--- src/rtl/lcd_dma_axi_reader_if.sv ---
// AXI4 read-address / read-data channel bundle between the LCD DMA reader and its slave.
interface lcd_dma_axi_reader_if;
  logic [31:0] M_AXI_ARADDR;
  logic [7:0]  M_AXI_ARLEN;
  logic [2:0]  M_AXI_ARSIZE;
  logic [1:0]  M_AXI_ARBURST;
  logic [3:0]  M_AXI_ARCACHE;
  logic [2:0]  M_AXI_ARPROT;
  logic        M_AXI_ARVALID;
  logic        M_AXI_ARREADY;
  logic [31:0] M_AXI_RDATA;
  logic [1:0]  M_AXI_RRESP;
  logic        M_AXI_RLAST;
  logic        M_AXI_RVALID;
  logic        M_AXI_RREADY;

  modport master (
    output M_AXI_ARADDR, M_AXI_ARLEN, M_AXI_ARSIZE, M_AXI_ARBURST,
    output M_AXI_ARCACHE, M_AXI_ARPROT, M_AXI_ARVALID, M_AXI_RREADY,
    input  M_AXI_ARREADY, M_AXI_RDATA, M_AXI_RRESP, M_AXI_RLAST, M_AXI_RVALID
  );

  modport slave (
    input  M_AXI_ARADDR, M_AXI_ARLEN, M_AXI_ARSIZE, M_AXI_ARBURST,
    input  M_AXI_ARCACHE, M_AXI_ARPROT, M_AXI_ARVALID, M_AXI_RREADY,
    output M_AXI_ARREADY, M_AXI_RDATA, M_AXI_RRESP, M_AXI_RLAST, M_AXI_RVALID
  );
endinterface

--- src/rtl/lcd_dma_axi_reader.sv ---
// Fixed-length AXI4 INCR burst reader feeding lcd_dma_fifo; one burst per DMA_START,
// every returned beat forwarded as a registered one-cycle DMA_RD_DATA_VALID pulse.
module lcd_dma_axi_reader #(
  parameter int          BURST_SIZE  = 8,
  parameter logic [3:0]  AXI_ARCACHE = 4'b0011
) (
  input  logic        CLK,
  input  logic        RESET,
  input  logic [29:0] DMA_RD_ADDR,
  input  logic        DMA_START,
  output logic        DMA_READY,
  output logic [31:0] DMA_RD_DATA,
  output logic        DMA_RD_DATA_VALID,
  output logic [2:0]  ERROR_STATUS,
  input  logic        ERROR_CLEAR,
  lcd_dma_axi_reader_if.master m_axi
);

  localparam logic [7:0]  LAST_BEAT = 8'(BURST_SIZE - 1);
  localparam logic [12:0] SPAN      = 13'(4 * BURST_SIZE - 1);

  typedef enum logic [1:0] {IDLE, ADDR, DATA} state_t;

  state_t      state, state_nxt;
  logic [31:0] araddr;
  logic [7:0]  beat_cnt;
  logic        start_ok, ar_hs, r_hs, last_beat;
  logic [12:0] end_off;
  logic [2:0]  err_set;

  assign start_ok  = (state == IDLE) && DMA_START;
  assign ar_hs     = m_axi.M_AXI_ARVALID && m_axi.M_AXI_ARREADY;
  assign r_hs      = m_axi.M_AXI_RVALID && m_axi.M_AXI_RREADY;
  assign last_beat = (beat_cnt == LAST_BEAT);

  // Bit 12 of the last byte offset within the 4KB page flags a page crossing.
  assign end_off = {1'b0, DMA_RD_ADDR[9:0], 2'b00} + SPAN;

  assign err_set[0] = r_hs && (m_axi.M_AXI_RRESP != 2'b00);
  assign err_set[1] = r_hs && (m_axi.M_AXI_RLAST != last_beat);
  assign err_set[2] = start_ok && end_off[12];

  always_ff @(posedge CLK) begin
    if (RESET) state <= IDLE;
    else       state <= state_nxt;
  end

  always_comb begin
    state_nxt = state;
    case (state)
      IDLE:    if (DMA_START) state_nxt = ADDR;
      ADDR:    if (ar_hs) state_nxt = DATA;
      DATA:    if (r_hs && last_beat) state_nxt = IDLE;
      default: state_nxt = IDLE;
    endcase
  end

  // ARVALID/RREADY are pure state decodes, so never combinational on ARREADY.
  always_comb begin
    DMA_READY           = (state == IDLE);
    m_axi.M_AXI_ARVALID = (state == ADDR);
    m_axi.M_AXI_RREADY  = (state == DATA);
  end

  always_ff @(posedge CLK) begin
    if (RESET) begin
      araddr            <= '0;
      beat_cnt          <= '0;
      DMA_RD_DATA       <= '0;
      DMA_RD_DATA_VALID <= 1'b0;
      ERROR_STATUS      <= '0;
    end else begin
      DMA_RD_DATA_VALID <= r_hs;
      if (r_hs) begin
        DMA_RD_DATA <= m_axi.M_AXI_RDATA;
        beat_cnt    <= beat_cnt + 8'd1;
      end
      if (start_ok) begin
        araddr   <= {DMA_RD_ADDR, 2'b00};
        beat_cnt <= '0;
      end
      // A fresh error in the same cycle as ERROR_CLEAR survives the clear.
      ERROR_STATUS <= (ERROR_CLEAR ? 3'b000 : ERROR_STATUS) | err_set;
    end
  end

  assign m_axi.M_AXI_ARADDR  = araddr;
  assign m_axi.M_AXI_ARLEN   = LAST_BEAT;
  assign m_axi.M_AXI_ARSIZE  = 3'b010;
  assign m_axi.M_AXI_ARBURST = 2'b01;
  assign m_axi.M_AXI_ARCACHE = AXI_ARCACHE;
  assign m_axi.M_AXI_ARPROT  = 3'b000;

endmodule
--- src/flat_wrapper.sv ---
// flat-port wrapper written by rule: the top's interface ports become plain ports
module lcd_dma_axi_reader_flat 
#(
  parameter int          BURST_SIZE  = 8,
  parameter logic [3:0]  AXI_ARCACHE = 4'b0011
)
  (CLK, RESET, DMA_RD_ADDR, DMA_START, DMA_READY, DMA_RD_DATA, DMA_RD_DATA_VALID, ERROR_STATUS, ERROR_CLEAR, m_axi_M_AXI_ARADDR, m_axi_M_AXI_ARLEN, m_axi_M_AXI_ARSIZE, m_axi_M_AXI_ARBURST, m_axi_M_AXI_ARCACHE, m_axi_M_AXI_ARPROT, m_axi_M_AXI_ARVALID, m_axi_M_AXI_RREADY, m_axi_M_AXI_ARREADY, m_axi_M_AXI_RDATA, m_axi_M_AXI_RRESP, m_axi_M_AXI_RLAST, m_axi_M_AXI_RVALID);
  lcd_dma_axi_reader_if m_axi_i ();
  input  logic CLK;
  input  logic RESET;
  input  logic [29:0] DMA_RD_ADDR;
  input  logic DMA_START;
  output logic DMA_READY;
  output logic [31:0] DMA_RD_DATA;
  output logic DMA_RD_DATA_VALID;
  output logic [2:0] ERROR_STATUS;
  input  logic ERROR_CLEAR;
  output wire logic [$bits(m_axi_i.M_AXI_ARADDR)-1:0] m_axi_M_AXI_ARADDR;
  output wire logic [$bits(m_axi_i.M_AXI_ARLEN)-1:0] m_axi_M_AXI_ARLEN;
  output wire logic [$bits(m_axi_i.M_AXI_ARSIZE)-1:0] m_axi_M_AXI_ARSIZE;
  output wire logic [$bits(m_axi_i.M_AXI_ARBURST)-1:0] m_axi_M_AXI_ARBURST;
  output wire logic [$bits(m_axi_i.M_AXI_ARCACHE)-1:0] m_axi_M_AXI_ARCACHE;
  output wire logic [$bits(m_axi_i.M_AXI_ARPROT)-1:0] m_axi_M_AXI_ARPROT;
  output wire logic [$bits(m_axi_i.M_AXI_ARVALID)-1:0] m_axi_M_AXI_ARVALID;
  output wire logic [$bits(m_axi_i.M_AXI_RREADY)-1:0] m_axi_M_AXI_RREADY;
  input wire logic [$bits(m_axi_i.M_AXI_ARREADY)-1:0] m_axi_M_AXI_ARREADY;
  input wire logic [$bits(m_axi_i.M_AXI_RDATA)-1:0] m_axi_M_AXI_RDATA;
  input wire logic [$bits(m_axi_i.M_AXI_RRESP)-1:0] m_axi_M_AXI_RRESP;
  input wire logic [$bits(m_axi_i.M_AXI_RLAST)-1:0] m_axi_M_AXI_RLAST;
  input wire logic [$bits(m_axi_i.M_AXI_RVALID)-1:0] m_axi_M_AXI_RVALID;
  assign m_axi_M_AXI_ARADDR = m_axi_i.M_AXI_ARADDR;
  assign m_axi_M_AXI_ARLEN = m_axi_i.M_AXI_ARLEN;
  assign m_axi_M_AXI_ARSIZE = m_axi_i.M_AXI_ARSIZE;
  assign m_axi_M_AXI_ARBURST = m_axi_i.M_AXI_ARBURST;
  assign m_axi_M_AXI_ARCACHE = m_axi_i.M_AXI_ARCACHE;
  assign m_axi_M_AXI_ARPROT = m_axi_i.M_AXI_ARPROT;
  assign m_axi_M_AXI_ARVALID = m_axi_i.M_AXI_ARVALID;
  assign m_axi_M_AXI_RREADY = m_axi_i.M_AXI_RREADY;
  assign m_axi_i.M_AXI_ARREADY = m_axi_M_AXI_ARREADY;
  assign m_axi_i.M_AXI_RDATA = m_axi_M_AXI_RDATA;
  assign m_axi_i.M_AXI_RRESP = m_axi_M_AXI_RRESP;
  assign m_axi_i.M_AXI_RLAST = m_axi_M_AXI_RLAST;
  assign m_axi_i.M_AXI_RVALID = m_axi_M_AXI_RVALID;
  lcd_dma_axi_reader #(.BURST_SIZE(BURST_SIZE), .AXI_ARCACHE(AXI_ARCACHE)) u_core (.CLK(CLK), .RESET(RESET), .DMA_RD_ADDR(DMA_RD_ADDR), .DMA_START(DMA_START), .DMA_READY(DMA_READY), .DMA_RD_DATA(DMA_RD_DATA), .DMA_RD_DATA_VALID(DMA_RD_DATA_VALID), .ERROR_STATUS(ERROR_STATUS), .ERROR_CLEAR(ERROR_CLEAR), .m_axi(m_axi_i));
endmodule
--- config.mk ---
export PLATFORM = ihp-sg13g2
export DESIGN_NAME = lcd_dma_axi_reader_flat
export DESIGN_NICKNAME = d
export VERILOG_FILES = /design/src/rtl/lcd_dma_axi_reader_if.sv /design/src/rtl/lcd_dma_axi_reader.sv /design/src/flat_wrapper.sv
export SDC_FILE = /design/constraint.sdc
export NUM_CORES = 1
export LEC_CHECK = 0
export BUFFER_PORTS_ARGS = -buffer_cell sg13g2_buf_4
export CORE_MARGIN = 18
export CORE_UTILIZATION = 44
export DETAILED_ROUTE_END_ITERATION = 16
export PLACE_DENSITY = 0.85
export SYNTH_ARGS = -nofsm -noshare
export SYNTH_HDL_FRONTEND = slang
export SYNTH_SLANG_ARGS = --single-unit
--- constraint.sdc ---
create_clock -name CLK -period 1 [get_ports CLK]
set_clock_uncertainty 0.05 [all_clocks]
set_input_delay 0.05 -clock CLK [delete_from_list [all_inputs] [get_ports CLK]]
set_output_delay 0.05 -clock CLK [all_outputs]
set_load 0.05 [all_outputs]
==> results.json <==
{
  "wl_per_cell_um": 26.4,
  "critPathRequiredTime_ps": 1140,
  "hold_path.class": "input port to flop",
  "num_vias": 3614,
  "initial_core_util": 0.445,
  "final-hold-violation-count": 0,
  "crit_chain": "nor2b_2 -> and2_2 -> buf_8 -> buf_2 -> nand2_1 -> a21oi_1",
  "synth_ff_type": "dfrbpq_1",
  "r2r-end": "u_core.DMA_RD_DATA[21]",
  "whs_path_depth": 4,
  "htree_levels": 4,
  "hold_start": "DMA_RD_ADDR[19]",
  "max-slew-margin-rel": 0.909,
  "dp_hpwl_um": 12000,
  "post-route-period-util": 0.994,
  "layout-drive-gt1-share": 0.299,
  "crit_slowest_cell": "dfrbpq_2",
  "grt.total_usage": 0.0990,
  "final-setup-viol-count": 0,
  "dieArea_sq_um": 23800,
  "drt_pre_antenna_iters": 5,
  "fp.coreArea_sq_um": 13800,
  "tightestPinTransition_ps": 228,
  "start_kind": "flop",
  "syn_inst": 368,
  "synth.most_common_cell": "nand2_1",
  "taps": 0,
  "end_kind": "flop",
  "rr_startpoint": "u_core.state[1]",
  "max_cap_viol_count": 0,
  "rsz0062_at_grt": "yes",
  "clk_pin_slew_ps": 30,
  "dr.first_iter.drc_count": 244,
  "die_y_um": 154,
  "timing.setup.tns_ps": 0,
  "antenna_found_initial": 0,
  "io_buffers": 139,
  "cpPeakStageDelay_ps": 200,
  "leakage_nw": 306,
  "fmax_ghz": 1.01,
  "area_growth_pct": 76.8,
  "grt_pass1_wl_um": 26300,
  "ir_drop_uv": 11700,
  "synth.avg_cell_area_sq_um": 16.7,
  "clkSinkCount": 76,
  "slew_violations": 0,
  "power_density_nw_per_um2": 701,
  "total_power_mw": 7.63,
  "place_area_sq_um": 8930,
  "ys_top_cells_by_count": "nand2_1, dfrbpq_1, a21oi_1, buf_1, nor2_1",
  "ant_nets": 0,
  "synth_area_sq_um": 6160,
  "grt_max_degree": 17,
  "cts-root-buf": "buf_4",
  "crit_fanout": 5,
  "yosysTopAreaCell": "dfrbpq_1",
  "numCtsBuffers": 17,
  "rrSetupSlack_ps": 6,
  "wl_um": 18700,
  "cp-startpoint": "u_core.state[1]",
  "synth_top_area_frac": 0.604,
  "synth_warnings": 1,
  "placed_cells": 598,
  "fin_area_sq_um": 10900,
  "yosys.cell_types.count": 25,
  "cts_tree": "built",
  "drt-vias-per-instance": 5.10,
  "rr_worst_depth": 6,
  "crit_type": "flop to flop",
  "gp_routability_congestion": 0.569,
  "ys_seq_area_frac": 0.604,
  "clk_latency_ps": 330,
  "drc_errors": 0,
  "synth_seq_cells": 76,
  "arrival_ps": 1140,
  "antenna_cells": 0,
  "die_w_um": 154,
  "layout_min_cycle_time_ps": 994,
  "top_level_ports": 162,
  "drv_fanout": 1,
  "nets": 766,
  "stdcell_count": 708,
  "yosys-top-cells-area": "dfrbpq_1, nand2_1, a21oi_1",
  "overflow": 0,
  "cts.path.max_buffers": 2,
  "holdPathEnd": "u_core.m_axi.M_AXI_ARADDR[21]",
  "failed_checks": "max-fanout violations",
  "fp-row-count": 31,
  "first_global_vias": 3627,
  "outcome": "complete, but fails checks"
}
per-stage QoR:
stage                     setup WS, ps   util  hold WS [ps]
after floorplan                  -37.4      -          64.1
after CTS                        -7.08  0.766           205
final                             5.85  0.787           222
after global placement            25.6  0.644           169
after detailed placement          -165  0.645           173
after global routing             -67.3  0.787           198
worst max-delay path by stage:
stage,to,slack (ps)
finish,u_core.DMA_RD_DATA[21],6
global route,u_core.DMA_RD_DATA[21],-70
CTS,u_core.DMA_RD_DATA[19],-7
detailed placement,u_core.DMA_RD_DATA[5],-170
global placement,u_core.beat_cnt[7],30
floorplan,u_core.DMA_RD_DATA[10],-40
critical path, delay by kind of cell, from the launching register on:
kind,cells,cell delay [ps]
simple gates,3,340
flops,1,200
buf+inv,2,170
compound gates,1,90
state kept, by name (all words and copies together), names as in the netlist:
name and flops:
u_core.DMA_RD_DATA 32, u_core.m_axi.M_AXI_ARADDR 30, u_core.beat_cnt 8, u_core.ERROR_STATUS 3, u_core.state 2, u_core.DMA_RD_DATA_VALID 1
layer usage:
layer | wire [um] | global-route usage | up-vias
Metal1 | - | - | 1798
Metal2 | 10500 | 0.269 | 1692
Metal3 | 7430 | 0.143 | 120
Metal4 | 676 | 0 | 4
Metal5 | 19 | 0 | -
timing repair:
item,in CTS,in global routing
hold endpoints to repair,68,0
pin swaps,1,4
setup buffers,2,7
setup endpoints to repair,36,69
resized for setup,7,40
gates cloned,0,0
hold buffers,70,0
cell type report:
type / count / area, sq um
Fill cell: 476 / 2940
Inverter: 5 / 27.2
Tie cell: 98 / 711
Timing Repair Buffer: 256 / 3790
Multi-Input combinational cell: 241 / 2150
Sequential cell: 76 / 3730
Clock buffer: 28 / 472
Clock inverter: 4 / 21.8
power by group:
part           total [mW]  switching [mW]  internal, mW
Combinational        1.11           0.595         0.520
Clock                2.22           0.883          1.34
Sequential           4.29          0.0445          4.25
Total                7.63            1.52          6.11
layout by cell type (no fill, tap or decap):
master and instances:
buf_4 140, nand2_1 119, tiehi 83, dfrbpq_1 74
dlygate4sd3_1 70, a21oi_1 54, buf_1 32, buf_8 30
tielo 15, nor2_1 12, buf_2 11, nand2_2 10
a21oi_2 10, inv_1 9, xnor2_1 8, nor3_1 3
nand4_1 3, nor4_2 3, nor2b_2 2, nand3_1 2
and2_2 2, and2_1 2, a21o_1 2, nand2b_1 2
o21ai_1 2, dfrbpq_2 2, nor2_2 1, nand3b_1 1
xor2_1 1, or3_1 1, or4_1 1, buf_16 1
cells by family (layout without fill, tap and decap cells):
logic type / Yosys count / count (layout) / share of synthesized area
AOI/OAI and AO/OA: 68 / 68 / 0.101
other: 2 / 98 / 0.00236
xor gates and xnor gates: 9 / 9 / 0.0212
buffers and inverters: 49 / 293 / 0.0674
DFF: 76 / 76 / 0.604
and+or+nand+nor: 164 / 164 / 0.203
No activity file was read; power rests on OpenSTA's default activity.
